## src/rtl/snn_pkg.sv

```systemverilog
// Shared definitions for the SNN NoC: packet layout, packet type codes,
// node addresses and the decoded packet struct.
package snn_pkg;

    localparam int PKT_W    = 35;
    localparam int SRC_LSB  = 32;
    localparam int DST_LSB  = 29;
    localparam int TYPE_LSB = 27;
    localparam int X_LSB    = 24;
    localparam int Y_LSB    = 21;
    localparam int T_BIT    = 20;
    localparam int DATA_LSB = 0;

    localparam logic [1:0] PKT_IFMAP  = 2'b00;
    localparam logic [1:0] PKT_FILTER = 2'b01;
    localparam logic [1:0] PKT_MEMB   = 2'b10;
    localparam logic [1:0] PKT_SPIKE  = 2'b11;

    localparam logic [2:0] ADDR_MEM   = 3'b000;
    localparam logic [2:0] ADDR_PE0   = 3'b001;
    localparam logic [2:0] ADDR_PE1   = 3'b010;
    localparam logic [2:0] ADDR_PE2   = 3'b011;
    localparam logic [2:0] ADDR_ADDER = 3'b100;

    typedef struct packed {
        logic [2:0]  src;
        logic [2:0]  dst;
        logic [1:0]  typ;
        logic [2:0]  x;
        logic [2:0]  y;
        logic        t;
        logic [19:0] data;
    } pkt_t;

    // Only membrane and spike results are meaningful at the memory node.
    function automatic logic is_result(input logic [1:0] typ);
        return (typ == PKT_MEMB) || (typ == PKT_SPIKE);
    endfunction

endpackage

```

## src/rtl/swb_fifo.sv

```systemverilog
// Packet FIFO for the write-back stage. A written entry becomes visible to
// the read side one cycle after the write, which gives the two-edge
// accept-to-request latency of the write-back path.
module swb_fifo #(
    parameter int DEPTH = 4,
    parameter int WIDTH = 35
) (
    input  logic             clk,
    input  logic             rst,
    input  logic             push,
    input  logic [WIDTH-1:0] wdata,
    input  logic             pop,
    output logic [WIDTH-1:0] rdata,
    output logic             full,
    output logic             empty
);
    localparam int AW = $clog2(DEPTH);

    logic [WIDTH-1:0] store [DEPTH];
    logic [AW:0]      wr_ptr;
    logic [AW:0]      wr_ptr_vis;
    logic [AW:0]      rd_ptr;

    assign full  = (wr_ptr[AW] != rd_ptr[AW]) && (wr_ptr[AW-1:0] == rd_ptr[AW-1:0]);
    assign empty = (wr_ptr_vis == rd_ptr);
    assign rdata = store[rd_ptr[AW-1:0]];

    // Storage array, no reset needed since reads are gated by empty.
    always_ff @(posedge clk) begin
        if (push && !full) begin
            store[wr_ptr[AW-1:0]] <= wdata;
        end
    end

    // Pointer update; wr_ptr_vis trails wr_ptr by one cycle.
    always_ff @(posedge clk or posedge rst) begin
        if (rst) begin
            wr_ptr     <= '0;
            wr_ptr_vis <= '0;
            rd_ptr     <= '0;
        end else begin
            if (push && !full) begin
                wr_ptr <= wr_ptr + (AW+1)'(1);
            end
            if (pop && !empty) begin
                rd_ptr <= rd_ptr + (AW+1)'(1);
            end
            wr_ptr_vis <= wr_ptr;
        end
    end

endmodule

```

## src/rtl/spike_writeback_ctrl.sv

```systemverilog
// Memory-side write-back controller: filters NoC result packets, queues them,
// issues one memory write per packet and signals timestep completion.
// Optional feature macro: SWB_SPIKE_CNT_EN adds the spike_cnt output.
//
// state  | meaning
// IDLE   | no request outstanding, waiting for an eligible FIFO head
// SEND   | mem_valid high, outputs held until mem_ready
module spike_writeback_ctrl
    import snn_pkg::*;
#(
    parameter logic [2:0] THIS_ADDR = ADDR_MEM,
    parameter int         DEPTH     = 4,
    parameter int         OUT_DIM   = 3,
    parameter int         DATA_W    = 20
) (
    input  logic              clk,
    input  logic              rst,
    input  logic              pkt_valid,
    output logic              pkt_ready,
    input  logic [34:0]       pkt_data,
    output logic              mem_valid,
    input  logic              mem_ready,
    output logic              mem_sel,
    output logic              mem_t,
    output logic [2:0]        mem_x,
    output logic [2:0]        mem_y,
    output logic [DATA_W-1:0] mem_wdata,
    output logic              ts_done,
    output logic              ts_done_t,
    output logic [7:0]        drop_cnt,
    output logic              dup_err
`ifdef SWB_SPIKE_CNT_EN
    ,
    output logic [3:0]        spike_cnt
`endif
);
    localparam logic [0:0] S_IDLE = 1'b0;
    localparam logic [0:0] S_SEND = 1'b1;
    localparam int         NB     = OUT_DIM * OUT_DIM;
    localparam logic [2:0] DIM3   = 3'(OUT_DIM);

    pkt_t             in_pkt;
    pkt_t             head;
    logic [PKT_W-1:0] head_raw;
    logic             fifo_full;
    logic             fifo_empty;
    logic             pkt_ok;
    logic             push;
    logic             drop;
    logic             head_ok;
    logic             load;
    logic             mem_hs;
    logic             ts_complete;
    logic             dup_hit;
    logic [0:0]       state;
    logic             cur_t;
    logic [5:0]       hs_idx;
    logic [NB-1:0]    hs_mask;
    logic [NB-1:0]    memb_map;
    logic [NB-1:0]    spk_map;
    logic [NB-1:0]    memb_next;
    logic [NB-1:0]    spk_next;
    logic             unused_fields;

    assign in_pkt    = pkt_t'(pkt_data);
    assign pkt_ok    = (in_pkt.dst == THIS_ADDR) && is_result(in_pkt.typ)
                       && (in_pkt.x < DIM3) && (in_pkt.y < DIM3);
    assign pkt_ready = !fifo_full;
    assign push      = pkt_valid && pkt_ready && pkt_ok;
    assign drop      = pkt_valid && pkt_ready && !pkt_ok;

    swb_fifo #(.DEPTH(DEPTH), .WIDTH(PKT_W)) u_fifo (
        .clk   (clk),
        .rst   (rst),
        .push  (push),
        .wdata (pkt_data),
        .pop   (load),
        .rdata (head_raw),
        .full  (fifo_full),
        .empty (fifo_empty)
    );

    assign head      = pkt_t'(head_raw);
    assign head_ok   = !fifo_empty && (head.t == cur_t);
    assign mem_valid = (state == S_SEND);
    assign mem_hs    = mem_valid && mem_ready;
    assign load      = head_ok && ((state == S_IDLE) || mem_hs);

    assign hs_idx      = 6'(mem_y) * 6'(DIM3) + 6'(mem_x);
    assign hs_mask     = mem_hs ? (NB'(1) << hs_idx) : '0;
    assign memb_next   = memb_map | (mem_sel ? '0 : hs_mask);
    assign spk_next    = spk_map  | (mem_sel ? hs_mask : '0);
    assign dup_hit     = |(hs_mask & (mem_sel ? spk_map : memb_map));
    assign ts_complete = mem_hs && (&memb_next) && (&spk_next);

    assign unused_fields = ^{in_pkt.src, in_pkt.t, in_pkt.data, head.src, head.dst};

    // Request FSM and output registers, reloaded straight from the head for back-to-back writes.
    always_ff @(posedge clk or posedge rst) begin
        if (rst) begin
            state     <= S_IDLE;
            mem_sel   <= 1'b0;
            mem_t     <= 1'b0;
            mem_x     <= '0;
            mem_y     <= '0;
            mem_wdata <= '0;
        end else begin
            if (load) begin
                mem_sel   <= (head.typ == PKT_SPIKE);
                mem_t     <= head.t;
                mem_x     <= head.x;
                mem_y     <= head.y;
                mem_wdata <= (head.typ == PKT_SPIKE) ? DATA_W'(head.data[0]) : DATA_W'(head.data);
            end
            if (state == S_IDLE) begin
                if (load) state <= S_SEND;
            end else if (mem_hs && !load) begin
                state <= S_IDLE;
            end
        end
    end

    // Completion tracking: bitmaps per array, duplicate flag and timestep toggle.
    always_ff @(posedge clk or posedge rst) begin
        if (rst) begin
            memb_map  <= '0;
            spk_map   <= '0;
            cur_t     <= 1'b0;
            ts_done   <= 1'b0;
            ts_done_t <= 1'b0;
            dup_err   <= 1'b0;
        end else begin
            ts_done <= ts_complete;
            if (dup_hit) dup_err <= 1'b1;
            if (ts_complete) begin
                ts_done_t <= cur_t;
                cur_t     <= ~cur_t;
                memb_map  <= '0;
                spk_map   <= '0;
            end else begin
                memb_map  <= memb_next;
                spk_map   <= spk_next;
            end
        end
    end

    // Saturating count of packets rejected at the input.
    always_ff @(posedge clk or posedge rst) begin
        if (rst) begin
            drop_cnt <= '0;
        end else if (drop && (drop_cnt != 8'hFF)) begin
            drop_cnt <= drop_cnt + 8'd1;
        end
    end

`ifdef SWB_SPIKE_CNT_EN
    logic [3:0] spike_run;
    logic       spike_hit;

    assign spike_hit = mem_hs && mem_sel && mem_wdata[0];

    // Running spike count, latched and cleared when the timestep completes.
    always_ff @(posedge clk or posedge rst) begin
        if (rst) begin
            spike_run <= '0;
            spike_cnt <= '0;
        end else if (ts_complete) begin
            spike_cnt <= spike_run + 4'(spike_hit);
            spike_run <= '0;
        end else begin
            spike_run <= spike_run + 4'(spike_hit);
        end
    end
`endif

endmodule
```

## config.mk

```make
export PLATFORM = ihp-sg13g2
export DESIGN_NAME = spike_writeback_ctrl
export DESIGN_NICKNAME = d
export VERILOG_FILES = /design/src/rtl/snn_pkg.sv /design/src/rtl/swb_fifo.sv /design/src/rtl/spike_writeback_ctrl.sv
export SDC_FILE = /design/constraint.sdc
export NUM_CORES = 1
export LEC_CHECK = 0
export BUFFER_PORTS_ARGS = -buffer_cell sg13g2_buf_2
export CAP_MARGIN = 20
export CORE_UTILIZATION = 58
export DETAILED_ROUTE_END_ITERATION = 8
export MAX_ROUTING_LAYER = Metal4
export PLACE_DENSITY_LB_ADDON = 0.08
export SYNTH_ARGS = -nofsm -noshare
export SYNTH_HDL_FRONTEND = slang
export SYNTH_SLANG_ARGS = --single-unit
```

## constraint.sdc

```tcl
create_clock -name clk -period 1.9 [get_ports clk]
set_input_delay 0 -clock clk [delete_from_list [all_inputs] [get_ports clk]]
set_output_delay 0 -clock clk [all_outputs]
set_load 0.005 [all_outputs]
```

## Word level (Yosys, flattened, before mapping)

Memories as Yosys holds them, arrays and structs flattened.
Cells that the tools add are included.

| word-level totals | value |
|---|---|
| bits in writable memories | 140 |
| output and inout bits | 41 |
| word-level logic and storage cells | 76 |
| flip-flop bits (word level) | 68 |
| memories | 1 |
| input port bits | 39 |

| cells by class | value |
|---|---|
| add/subtract/negate cells | 4 |
| shift operators | 1 |
| $mul | 1 |
| equality and inequality tests | 8 |
| reductions and logical operators | 26 |
| $lt $le $gt $ge | 2 |
| multiplexer cells | 12 |
| bitwise gates (word level) | 5 |

Memories:

| memory | words | bits a word | rd ports | clocked after memory_dff | wr ports | line | text |
|---|---|---|---|---|---|---|---|
| u_fifo.store | 4 | 35 | 1 | 0 | 1 | swb_fifo.sv:19 | `logic [WIDTH-1:0] store [DEPTH];` |

Operators with widths:

| cell | number |
|---|---|
| 2-to-1 mux 9 bit | 6 |
| 2-to-1 mux 20 bit | 1 |
| bitwise OR 9 bit | 2 |
| AND reduction 9 bit | 2 |
| logical AND 1 bit | 16 |
| bitwise AND 9 bit | 1 |
| OR reduction 9 bit | 1 |
| left shift 1 x 6 -> 9 bit (first input constant) | 1 |
| adder 8 x 1 -> 8 bit (second input constant) | 1 |
| != test 8 bit (second input constant) | 1 |
| adder 3 x 1 -> 3 bit (second input constant) | 2 |
| adder 5 x 3 -> 6 bit | 1 |
| == test 2 bit (second input constant) | 3 |
| < comparator 3 x 2 -> 1 bit (second input constant) | 2 |
| multiplier 3 x 2 -> 5 bit (second input constant) | 1 |
| 2-to-1 mux 1 bit | 5 |
| zero test 1 bit | 4 |
| == test 3 bit | 1 |
| zero test 3 bit | 1 |
| == test 2 bit | 1 |
| logical OR 1 bit | 2 |
| inverter 1 bit | 2 |
| == test 1 bit | 1 |
| != test 1 bit | 1 |

## Depth between registers and ports, before layout

Gate-level depths: netlist of run 1.

| logic depth | value |
|---|---|
| word-level depth | 10 |
| gate-level depth with buffers | 11 |
| mapped depth without buffers | 7 |

## Hierarchy

From an unflattened synthesis of run 1, not the netlist that was laid out.

| second synthesis, totals | value |
|---|---|
| cells, all modules | 675 |
| area total of the unflattened synthesis | 17324.5 µm² |

By module, submodules not included:

| module | times used | area an instance (µm²) | sequential area each (µm²) | cells each |
|---|---|---|---|---|
| swb_fifo | 1 | 12145.6 | 7299.3 | 387 |
| spike_writeback_ctrl | 1 | 5178.9 | 2890.3 | 288 |

## Worst setup path after synthesis of run 1

Ideal clock, no wire load.

| timing path | value |
|---|---|
| path kind | reg-to-reg |
| start point | register mem_x[1] |
| end point | register ts_done_t |
| stages on the path, launching flop included | 11 |
| arrival time | 1.501 ns |
| buffers on the path | 3 |
| clock period less this slack | 1.623 ns |
| setup time | 0.122 ns |
| required time | 1.778 ns |
| path slack | 0.277 ns |
| cell sequence | dfrbpq_1 > buf_4 > xor2_1 > and3_1 > buf_2 > a21oi_1 > or2_1 > nor4_2 > and4_1 > buf_8 > mux2_1 |

| between the ends | value |
|---|---|
| cells in the longest elaborated chain, start to end | 8 |
| elaborated cells between the ends (all ways) | 11 |
| classes of those cells | 1 x add/sub; 1 x shift; 3 x mux; 2 x bitwise; 4 x reduce/logical |

RTL lines:

| element | line | text |
|---|---|---|
| from (decl) | spike_writeback_ctrl.sv:25 | `output logic [2:0] mem_x,` |
| from (signal assigned) | spike_writeback_ctrl.sv:111 | `mem_x <= head.x;` |
| adder 5 x 3 -> 6 bit * | spike_writeback_ctrl.sv:89 | `assign hs_idx = 6'(mem_y) * 6'(DIM3) + 6'(mem_x);` |
| left shift 1 x 6 -> 9 bit * | spike_writeback_ctrl.sv:90 | `assign hs_mask = mem_hs ? (NB'(1) << hs_idx) : '0;` |
| 2-to-1 mux 9 bit * | spike_writeback_ctrl.sv:90 |  |
| 2-to-1 mux 9 bit | spike_writeback_ctrl.sv:91 | `assign memb_next = memb_map \| (mem_sel ? '0 : hs_mask);` |
| bitwise OR 9 bit | spike_writeback_ctrl.sv:91 |  |
| AND reduction 9 bit | spike_writeback_ctrl.sv:94 | `assign ts_complete = mem_hs && (&memb_next) && (&spk_next);` |
| logical AND 1 bit | spike_writeback_ctrl.sv:94 |  |
| logical AND 1 bit * | spike_writeback_ctrl.sv:94 |  |
| to (signal assigned) | spike_writeback_ctrl.sv:136 | `ts_done_t <= cur_t;` |
| to (decl) | spike_writeback_ctrl.sv:29 | `output logic ts_done_t,` |

Mark *: on every way between the ends. The rest lies on a longest branch, timed or not.
A chain may end at the register's enable or synchronous reset.

## Worst setup path in the final report of run 1

| timing path | value |
|---|---|
| start point | register mem_x[0] |
| end point | register cur_t |

| between the ends | value |
|---|---|
| cells in the longest elaborated chain, start to end | 8 |
| elaborated cells between the ends (all ways) | 11 |
| classes of those cells | 1 x add/sub; 1 x shift; 3 x mux; 2 x bitwise; 4 x reduce/logical |

RTL lines:

| element | line | text |
|---|---|---|
| adder 5 x 3 -> 6 bit * | spike_writeback_ctrl.sv:89 |  |
| left shift 1 x 6 -> 9 bit * | spike_writeback_ctrl.sv:90 |  |
| 2-to-1 mux 9 bit * | spike_writeback_ctrl.sv:90 |  |
| 2-to-1 mux 9 bit | spike_writeback_ctrl.sv:91 |  |
| bitwise OR 9 bit | spike_writeback_ctrl.sv:91 |  |
| AND reduction 9 bit | spike_writeback_ctrl.sv:94 |  |
| logical AND 1 bit | spike_writeback_ctrl.sv:94 |  |
| logical AND 1 bit * | spike_writeback_ctrl.sv:94 |  |
| to (signal assigned) | spike_writeback_ctrl.sv:137 | `cur_t <= ~cur_t;` |
| to (decl) | spike_writeback_ctrl.sv:56 | `logic cur_t;` |

Marked as above.

==> run metrics, run 1 <==
status complete, but fails checks; failing checks max-fanout violations; IO buf count 76; Max Slew Vio Count 0; total CTS buffers 49; Seq pwr share 0.513; design area 18900 sq um; fin worst setup slack 124 ps; crit path DAT 2020 ps; Seq/Total Area, Yosys 0.602; CP max FO 6; average wire per standard cell 27.3 microns; Worst Hold Depth 5; starting density of the core 0.588; Hold Crit Endpoint u_fifo.wr_ptr[0]$_DFFE_PP0P_; Crit-path slowest cell and4_2; worst-skew pair later-pin latency 380 ps; r2r setup slk 120 ps; worst reg2reg startpoint mem_x[0]$_DFFE_PP0P_; Tapcells 0; hold path startpoint pkt_data[30]; YS warnings 1; final wirelength 26.0 mm; crit path kind flop to flop; Lkg Pwr 0.560 uW; final clock skew 11.9 ps; All-Layer GR Usage 0.126; drt via density 5.85; H-tree lvl count 5; number of global-route vias before repair 5998; Clock Pin Slew Worst Setup and Hold Paths 30 ps; min-delay worst type input pin to flop; total gr overflow 0; Worst path most repeated cell xor2_1; Crit path largest cell delay 280 ps; top-area cell type share of the netlist area 0.602; DRT iter0 DRCs 283; cells along the critical path xor2_1 > buf_2 > nor4_2 > and2_1 > o21ai_1 > a221oi_1 > and4_2 > buf_1 > xor2_1; Worst R2R End cur_t$_DFFE_PP0P_; number of remaining DRC errors 0; cell row count 42; Area growth syn-to-layout 26.1%; TritonRoute pass-1 iters 6; die height 196 microns; Mean Syn Cell Area 23.9 sq um; clock network fraction of design power 0.325; antenna violations before repair 0; Data required, critical path 2140 ps; count of cell types in the netlist 32; Non-Filler Instances 951; GPL Wtd Cong 0.654; Final #Nets 984; die area 38300 sq um; largest area contributor in the netlist dfrbpq_1; Critical Path Sink Type flop; ys flop type dfrbpq_1; Final Setup Violations 0; period utilization 0.935; first-pass GRT wire length 40.8 mm; ranking of synthesized cells by area dfrbpq_1, mux2_1, mux4_1, a22oi_1, xnor2_1; Internal 9260 uW; most common cell after layout, fill and taps aside dfrbpq_1; antenna-violating nets left 0; core area 25500 sq um; Mapped Area 15000 sq um; area of the multi-input gates 5440 sq um; Slew headroom 0.826; DIE WIDTH 196 microns; fillers 989; synthesized flop and latch total 184; startpoint types flop; total clock sinks 184; Pwr Density 605 nW/um^2; Hold Violations, Final 0; Final Total Pwr 11400 uW; root buf cell buf_8; DP Area 16700 sq um; # placed instances 845; pre-CTS setup slack 39.8 ps; largest net degree at the start of global routing 17; Syn Inst Count 626; DR vias 5562; Register Area 9020 sq um; ant diodes 0; pins over their fanout limit 1; CTS tree built; most frequent cells in the layout dfrbpq_1, tiehi, mux2_1; Achievable Freq 563 MHz; Max clock buf depth 3; Switching Power 2170 uW; Final HPWL DP 18.9 mm; sw frac 0.190; Logic pwr share 0.162; Slew @ Worst Pin 436 ps; min cycle time layout 1780 ps; share of cells above drive strength 1 0.159; VDD IR max 7.32 mV; Top Ports 80; maximum capacitance violations 0; Reg2Reg Depth 9
registers in the layout, summed over array words and instances, names as in the netlist, 3 cells and up:
name               flops
memb_map               9
mem_wdata             20
drop_cnt               8
u_fifo.wr_ptr_vis      3
u_fifo.wr_ptr          3
spk_map                9
u_fifo.store         116
u_fifo.rd_ptr          3
mem_x                  3
mem_y                  3
what timing repair did:
action	in CTS	in global routing
pin swaps	1	14
setup endpoints to repair	14	17
hold endpoints to repair	113	0
setup buffers	2	18
hold buffers	29	0
resized for setup	1	11
how the worst max path moves through the flow:
stage	startpoint	end	cells after the start
5_1_grt	mem_x[0]$_DFFE_PP0P_	cur_t$_DFFE_PP0P_	9
6_report	mem_x[0]$_DFFE_PP0P_	cur_t$_DFFE_PP0P_	9
4_1_cts	mem_y[1]$_DFFE_PP0P_	memb_map[1]$_DFF_PP0_	9
3_3_place_gp	mem_x[0]$_DFFE_PP0P_	memb_map[6]$_DFF_PP0_	9
3_5_place_dp	mem_y[1]$_DFFE_PP0P_	memb_map[1]$_DFF_PP0_	8
2_1_floorplan	mem_x[1]$_DFFE_PP0P_	ts_done_t$_DFFE_PP0P_	10
cells by family after synthesis:
kind of cell | Yosys count | share of synthesized area
flip-flops | 184 | 0.602
AND/OR/NAND/NOR | 144 | 0.0900
multiplexers | 142 | 0.208
buffers and inverters | 71 | 0.0350
AO/OA/AOI/OAI | 59 | 0.0398
XOR/XNOR | 25 | 0.0242
other | 1 | 0.000485
critical path, delay by kind of cell, from the launching register on:
family          cells  cell delay (ps)
simple gates        3              670
compound gates      2              270
buf+inv             2              240
xor+xnor            2              240
flops               1              220
per-layer routing:
metal   track usage  vias up  wire length [microns]
Metal3        0.135      132                  10500
Metal4      0.00278        0                    803
Metal1            -     2932                      -
Metal2        0.239     2498                  14700
Metal5            -        -                      0
cell usage after synthesis (8+ instances only):
| cell | instances |
|---|---|
| dfrbpq_1 | 184 |
| mux2_1 | 115 |
| nor2_1 | 31 |
| inv_1 | 30 |
| a22oi_1 | 29 |
| buf_1 | 28 |
| mux4_1 | 27 |
| nand3_1 | 23 |
| a21oi_1 | 19 |
| xnor2_1 | 18 |
| nand2_1 | 15 |
| and2_1 | 14 |
| nor2b_1 | 14 |
| buf_2 | 9 |
| o21ai_1 | 9 |
| nand4_1 | 8 |
power groups by stage:
stage | clock [uW] | sequential, uW | combinational, uW
final | 3710 | 5860 | 1850
after global placement | 0 | 5900 | 1750
after CTS | 3750 | 5860 | 1830
after detailed placement | 0 | 5900 | 1780
after floorplan | 0 | 5830 | 1370
after global routing | 3910 | 5890 | 1990
per-stage QoR:
stage | utilization | setup TNS, ps | hold WS, ps
6_report | 0.741 | 0 | 34.4
5_1_grt | 0.741 | -16.8 | 16.2
4_1_cts | 0.735 | 0 | 7.92
3_5_place_dp | 0.655 | 0 | 219
3_3_place_gp | 0.655 | 0 | 215
2_1_floorplan | - | 0 | 129
area by class of cell:
type / instances / area share
sequential: 184 / 0.478
multi-input combinational: 370 / 0.288
timing repair buffer: 194 / 0.0983
clock buffer: 49 / 0.0797
tie: 116 / 0.0446
inverter: 30 / 0.00865
clock inverter: 8 / 0.00231
Note: power is estimated with default switching activity, not from simulation.
==> inputs of run 2 (changes only) <==
--- a/config.mk
+++ b/config.mk
@@ -5,12 +5,14 @@
 export SDC_FILE = /design/constraint.sdc
 export NUM_CORES = 1
 export LEC_CHECK = 0
+export ABC_AREA = 1
 export BUFFER_PORTS_ARGS = -buffer_cell sg13g2_buf_2
 export CAP_MARGIN = 20
-export CORE_UTILIZATION = 58
+export CORE_UTILIZATION = 59
 export DETAILED_ROUTE_END_ITERATION = 8
 export MAX_ROUTING_LAYER = Metal4
 export PLACE_DENSITY_LB_ADDON = 0.08
+export SKIP_CTS_REPAIR_TIMING = 1
 export SYNTH_ARGS = -nofsm -noshare
 export SYNTH_HDL_FRONTEND = slang
 export SYNTH_SLANG_ARGS = --single-unit
==> run 2 against run 1 <==
Sequential share of layout area decreased by 1.7 points. Critical endpoint is now ts_done_t$_DFFE_PP0P_. Synthesized area increased by 3.3%. The flow still finishes with violations (max-fanout violations). Largest cell class unchanged. Combinational power increased by 45%. First-iteration DRC count increased by 22%.
==> run metrics, run 2 <==
status complete, but fails checks; failing checks max-fanout violations; Logic pwr share 0.212; r2r setup slk 80 ps; WL Metal2 15.2 mm; period utilization 0.956; Achievable Freq 551 MHz; most frequent cells in the layout dfrbpq_1, nor2_1, a21oi_1; unrepaired setup endpoints after global routing true; Crit-path slowest cell o21ai_1; Final HPWL DP 20.5 mm; TritonRoute pass-1 iters 5; Clock Pin Slew Worst Setup and Hold Paths 30 ps; max reg flops 116; largest net degree at the start of global routing 17; Tapcells 0; GRT busiest layer Metal2; # placed instances 1175; min-delay worst type input pin to flop; most common cell after layout, fill and taps aside dfrbpq_1; total gr overflow 0; top-area cell type share of the netlist area 0.583; grt Metal3 use 0.150; Mean Syn Cell Area 16.5 sq um; VDD IR max 13.3 mV; Internal 9590 uW; min cycle time layout 1820 ps; ranking of synthesized cells by area dfrbpq_1, a21oi_1, nor2_1, nand2_1, o21ai_1; count of cell types in the netlist 35; average wire per standard cell 22.0 microns; Seq/Total Area, Yosys 0.583; Mapped Area 15500 sq um; starting density of the core 0.604; clock network fraction of design power 0.292; CP Depth 15; ys flop type dfrbpq_1; root buf cell buf_8; Max clock buf depth 3; final clock skew 5.48 ps; fin worst setup slack 83.6 ps; pins over their fanout limit 1; antenna-violating nets left 0; All-Layer GR Usage 0.132; CP startpoint mem_x[1]$_DFFE_PP0P_; maximum capacitance violations 0; die height 197 microns; Core Util, Final 0.763; synthesized flop and latch total 184; Final Setup Violations 0; DIE WIDTH 197 microns; Fin Hold WS 8.20 ps; Reg2Reg Depth 15; total clock sinks 184; Worst path most repeated cell nand2_2; Final #Nets 1307; sw frac 0.244; drt via density 5.49; CTS tree built; crit path DAT 2070 ps; number of remaining DRC errors 0; worst-skew pair later-pin latency 370 ps; Switching Power 3090 uW; Data required, critical path 2150 ps; cells along the critical path inv_1 > o21ai_1 > nand2_2 > nand3_1 > nand2_2 > nor2_2 > nand3_1 > buf_1 > nand2_2 > nand2b_1 > nor2_1 > nor2b_2 > nand2_2 > nand2_1 > nand2_1; CP max FO 4; final wirelength 28.0 mm; total CTS buffers 49; grt Metal2 use 0.241; share of cells above drive strength 1 0.156; GPL Wtd Cong 0.615; YS warnings 1; largest area contributor in the netlist dfrbpq_1; routed wl Metal4 782 microns; DR vias 6995; cell row count 42; Non-Filler Instances 1274; DRT iter0 DRCs 344; Seq pwr share 0.496; H-tree lvl count 5; core area 25600 sq um; Crit path largest cell delay 240 ps; pre-CTS setup slack 51.9 ps; Pwr Density 649 nW/um^2; startpoint types flop; design area 19500 sq um; number of global-route vias before repair 7062; antenna violations before repair 0; IO buf count 76; Metal3 Wirelength 12.0 mm; end point of the critical path ts_done_t$_DFFE_PP0P_; Slew headroom 0.875; Top Ports 80; ant diodes 0; worst reg2reg startpoint mem_x[1]$_DFFE_PP0P_; Lkg Pwr 0.515 uW; Slew @ Worst Pin 313 ps; Worst R2R End ts_done_t$_DFFE_PP0P_; crit path kind flop to flop; Syn Inst Count 937; Hold Violations, Final 0; die area 38800 sq um; most common library cells after synthesis dfrbpq_1, nor2_1, a21oi_1; Buf+Inv Stages, Crit Path 2; first-pass GRT wire length 43.6 mm; most common cell in the netlist dfrbpq_1; GR Util Metal4 0; DP Area 17400 sq um; top cell family by delay on the critical path simple AND/OR/NAND/NOR gates; Max Slew Vio Count 0; Critical Path Sink Type flop; Area growth syn-to-layout 26.5%
## run 2: cell count changes after synthesis, moves of 10 or more
cell and change:
a21oi_1 +104, nor2_1 +95, a221oi_1 +21, nand2_2 +13
buf_1 +20, nor2_2 +10, inv_1 +64, a22oi_1 -23
and2_1 -13, nand2_1 +86, nand2b_1 +16, o21ai_1 +69
mux2_1 -113, mux4_1 -27
## run 2: routing by layer
layer | vias to the layer above | share of wire
Metal2 | 3086 | 0.54
Metal4 | 0 | 0.028
Metal3 | 139 | 0.43
Metal1 | 3770 | -
Metal5 | - | 0
## run 2: worst min path at each step
stage / end / cells after the start / slack [ps] / start
finish: u_fifo.wr_ptr[0]$_DFFE_PP0P_ / 5 / 8 / pkt_data[28]
global route: drop_cnt[6]$_DFFE_PP0P_ / 2 / 20 / rst
CTS: u_fifo.store[1][13]$_DFFE_PP_ / 3 / -220 / pkt_data[13]
detailed placement: u_fifo.store[1][13]$_DFFE_PP_ / 3 / 170 / pkt_data[13]
global placement: u_fifo.store[1][3]$_DFFE_PP_ / 3 / 170 / pkt_data[3]
floorplan: u_fifo.store[1][10]$_DFFE_PP_ / 2 / 100 / pkt_data[10]
## run 2: through the flow
| step | TNS [ps] | power [uW] |
|---|---|---|
| after floorplan | 0 | 7990 |
| after global placement | 0 | 8830 |
| after detailed placement | 0 | 8880 |
| after CTS | 0 | 12600 |
| after global routing | -1010 | 13300 |
| final | 0 | 12700 |
## run 2: tightest hold or removal path, delay by kind of cell
kind                   cells  cell delay, ps
AND/OR/NAND/NOR            3             200
XOR/XNOR                   1              80
buffers and inverters      1              60
## run 2: area by class of cell
| class | count | area [sq um] |
|---|---|---|
| clock inverters | 8 | 43.5 |
| repair buffers | 218 | 2100 |
| clock buffers | 49 | 1500 |
| fillers | 1103 | 6060 |
| tie cells | 116 | 842 |
| inverters | 97 | 550 |
| multi-input cells | 602 | 5480 |
| flip-flops and latches | 184 | 9020 |
## run 2: kinds of logic (layout without fill, tap and decap cells)
family,Yosys count,after routing,synth area share
and+or+nand+nor,348,348,0.184
AOI/OAI and AO/OA,233,233,0.146
DFF,184,184,0.583
buffers and inverters,150,372,0.0661
xor gates and xnor gates,19,19,0.0178
muxes,2,2,0.00235
other,1,116,0.000470
## run 2: power by group through the flow
stage / Combinational [uW] / Clock (uW) / Sequential, uW
after detailed placement: 2560 / 0 / 6320
after global routing: 3020 / 3910 / 6340
final: 2690 / 3700 / 6290
after CTS: 2570 / 3740 / 6290
after global placement: 2510 / 0 / 6310
after floorplan: 1750 / 0 / 6240
==> inputs of run 3 (changes only) <==
--- a/config.mk
+++ b/config.mk
@@ -8,6 +8,7 @@
 export ABC_AREA = 1
 export BUFFER_PORTS_ARGS = -buffer_cell sg13g2_buf_2
 export CAP_MARGIN = 20
+export CORE_ASPECT_RATIO = 0.7
 export CORE_UTILIZATION = 59
 export DETAILED_ROUTE_END_ITERATION = 8
 export MAX_ROUTING_LAYER = Metal4
==> run 3 against run 2 <==
The run ends with negative hold slack, max-fanout violations unresolved. Sequential share of layout area about the same. Flip-flop and latch count unchanged. Setup slack got worse by 51 ps. Die area increased by 0.46%. Critical path depth increased by 1. Core utilization increased by 0.29 points. Clock skew increased by 2.4 ps. Combinational power increased by 5%. Clock-buffer cell count unchanged. Highest routed layer unchanged.
==> run metrics, run 3 (synthesis gave the netlist of run 2 again) <==
status complete, but fails checks; failing checks negative hold slack, max-fanout violations; cell row count 35; Switching Power 3190 uW; antenna violations before repair 0; DR vias 7014; pins over their fanout limit 1; antenna-violating nets left 0; max reg flops 116; Top Ports 80; Buf+Inv Stages, Crit Path 3; clock network fraction of design power 0.290; Register Area 9020 sq um; H-tree lvl count 5; Fin Hold WS -1.45 ps; Slew @ Worst Pin 308 ps; Logic pwr share 0.219; Final #Nets 1311; root buf cell buf_8; Clock Pin Slew Worst Setup and Hold Paths 30 ps; min-delay worst type input pin to flop; setup TNS 0 ps; DIE WIDTH 228 microns; sw frac 0.248; grt Metal2 use 0.229; Max Slew Vio Count 0; crit path DAT 2120 ps; largest net degree at the start of global routing 17; period utilization 0.983; Seq pwr share 0.490; unrepaired setup endpoints after global routing true; Area growth syn-to-layout 26.6%; average wire per standard cell 22.7 microns; Tapcells 0; Crit path largest cell delay 240 ps; Crit-path slowest cell dfrbpq_2; Pwr Density 656 nW/um^2; number of remaining DRC errors 0; grt Metal3 use 0.165; Data required, critical path 2150 ps; final clock skew 7.85 ps; maximum capacitance violations 0; Final HPWL DP 21.3 mm; most common cell after layout, fill and taps aside dfrbpq_1; total clock sinks 184; min cycle time layout 1870 ps; total CTS buffers 49; TritonRoute pass-1 iters 6; CTS tree built; Lkg Pwr 0.507 uW; GRT busiest layer Metal2; number of global-route vias before repair 7152; pre-CTS setup slack 8.75 ps; All-Layer GR Usage 0.134; Max clock buf depth 3; VDD IR max 15.2 mV; starting density of the core 0.605; core area 25500 sq um; crit path kind flop to flop; share of cells above drive strength 1 0.153; total gr overflow 0; Worst path most repeated cell nand2_2; area of the multi-input gates 5460 sq um; drt via density 5.49; fillers 1102; Internal 9640 uW; first-pass GRT wire length 44.8 mm; final wirelength 29.0 mm; fin worst setup slack 32.2 ps; IO buf count 76; Slew headroom 0.877; worst-skew pair later-pin latency 370 ps; Critical Path Sink Type flop; startpoint types flop; GPL Wtd Cong 0.565; Hold Violations, Final 1; most frequent cells in the layout dfrbpq_1, a21oi_1, nor2_1; DRT iter0 DRCs 403; Achievable Freq 535 MHz; die height 170 microns; CP max FO 8; cells along the critical path inv_4 > nand2_2 > nand2_1 > nand2_2 > nand3_1 > nand2_1 > nand2_2 > a21oi_1 > nand3_1 > a21oi_1 > nand2_1 > nor3_2 > nand2_2 > inv_8 > buf_8 > nor2b_1; ant diodes 0; top cell family by delay on the critical path simple AND/OR/NAND/NOR gates; GR Util Metal4 0.000910; die area 38900 sq um; Final Setup Violations 0
run 3: cell types whose count changed in the layout (fill, tap and decap cells not counted), moves of 2 or more:
cell	previous run	this run
nand2_1	92	98
nand2_2	22	16
nor2_1	124	121
nor2_2	12	15
a21oi_1	120	122
a21oi_2	3	1
buf_1	93	95
inv_2	2	0
run 3: layout make-up:
cell class                 count  area share
multi-input combinational    602       0.279
inverter                      97      0.0282
sequential                   184       0.461
timing repair buffer         222       0.110
clock inverter                 8     0.00223
tie                          116      0.0430
clock buffer                  49      0.0769
run 3: layer usage:
layer	wire, microns	share of wire
Metal2	15100	0.52
Metal3	13200	0.45
Metal4	741	0.026
Metal5	0	0
run 3: worst min-delay path, cell delays in order:
cell,delay [ps]
buf_2,60
and2_1,80
nor2b_1,90
a21o_1,100
run 3: worst paths after layout:
| path | startpoint | endpoint | slack [ps] | cells past startpoint |
|---|---|---|---|---|
| min | pkt_valid | drop_cnt[7]$_DFFE_PP0P_ | -1 | 4 |
| max reg2reg | mem_y[1]$_DFFE_PP0P_ | spk_map[7]$_DFF_PP0_ | 30 | 16 |
| max in group asynchronous | rst | mem_wdata[12]$_DFFE_PP0P_ | 950 | 5 |
| min reg2reg | u_fifo.wr_ptr[2]$_DFFE_PP0P_ | u_fifo.wr_ptr_vis[2]$_DFF_PP0_ | 240 | 0 |
| min in group asynchronous | rst | spk_map[4]$_DFF_PP0_ | 340 | 3 |
| max | mem_y[1]$_DFFE_PP0P_ | spk_map[7]$_DFF_PP0_ | 30 | 16 |
run 3: power by group through the flow:
stage / Combinational, uW / Clock (uW) / Sequential [uW]
floorplan: 1750 / 0 / 6240
global placement: 2560 / 0 / 6310
detailed placement: 2610 / 0 / 6320
CTS: 2630 / 3750 / 6280
global route: 3150 / 3920 / 6340
finish: 2820 / 3730 / 6290
run 3: through the flow:
stage / std cells / area, sq um / util / power [uW]
finish: 1278 / 19600 / 0.766 / 12800
global placement: 1176 / 17400 / 0.680 / 8870
global route: 1278 / 19600 / 0.766 / 13400
floorplan: 1052 / 16300 / - / 7990
CTS: 1233 / 18900 / 0.740 / 12700
detailed placement: 1176 / 17400 / 0.680 / 8930
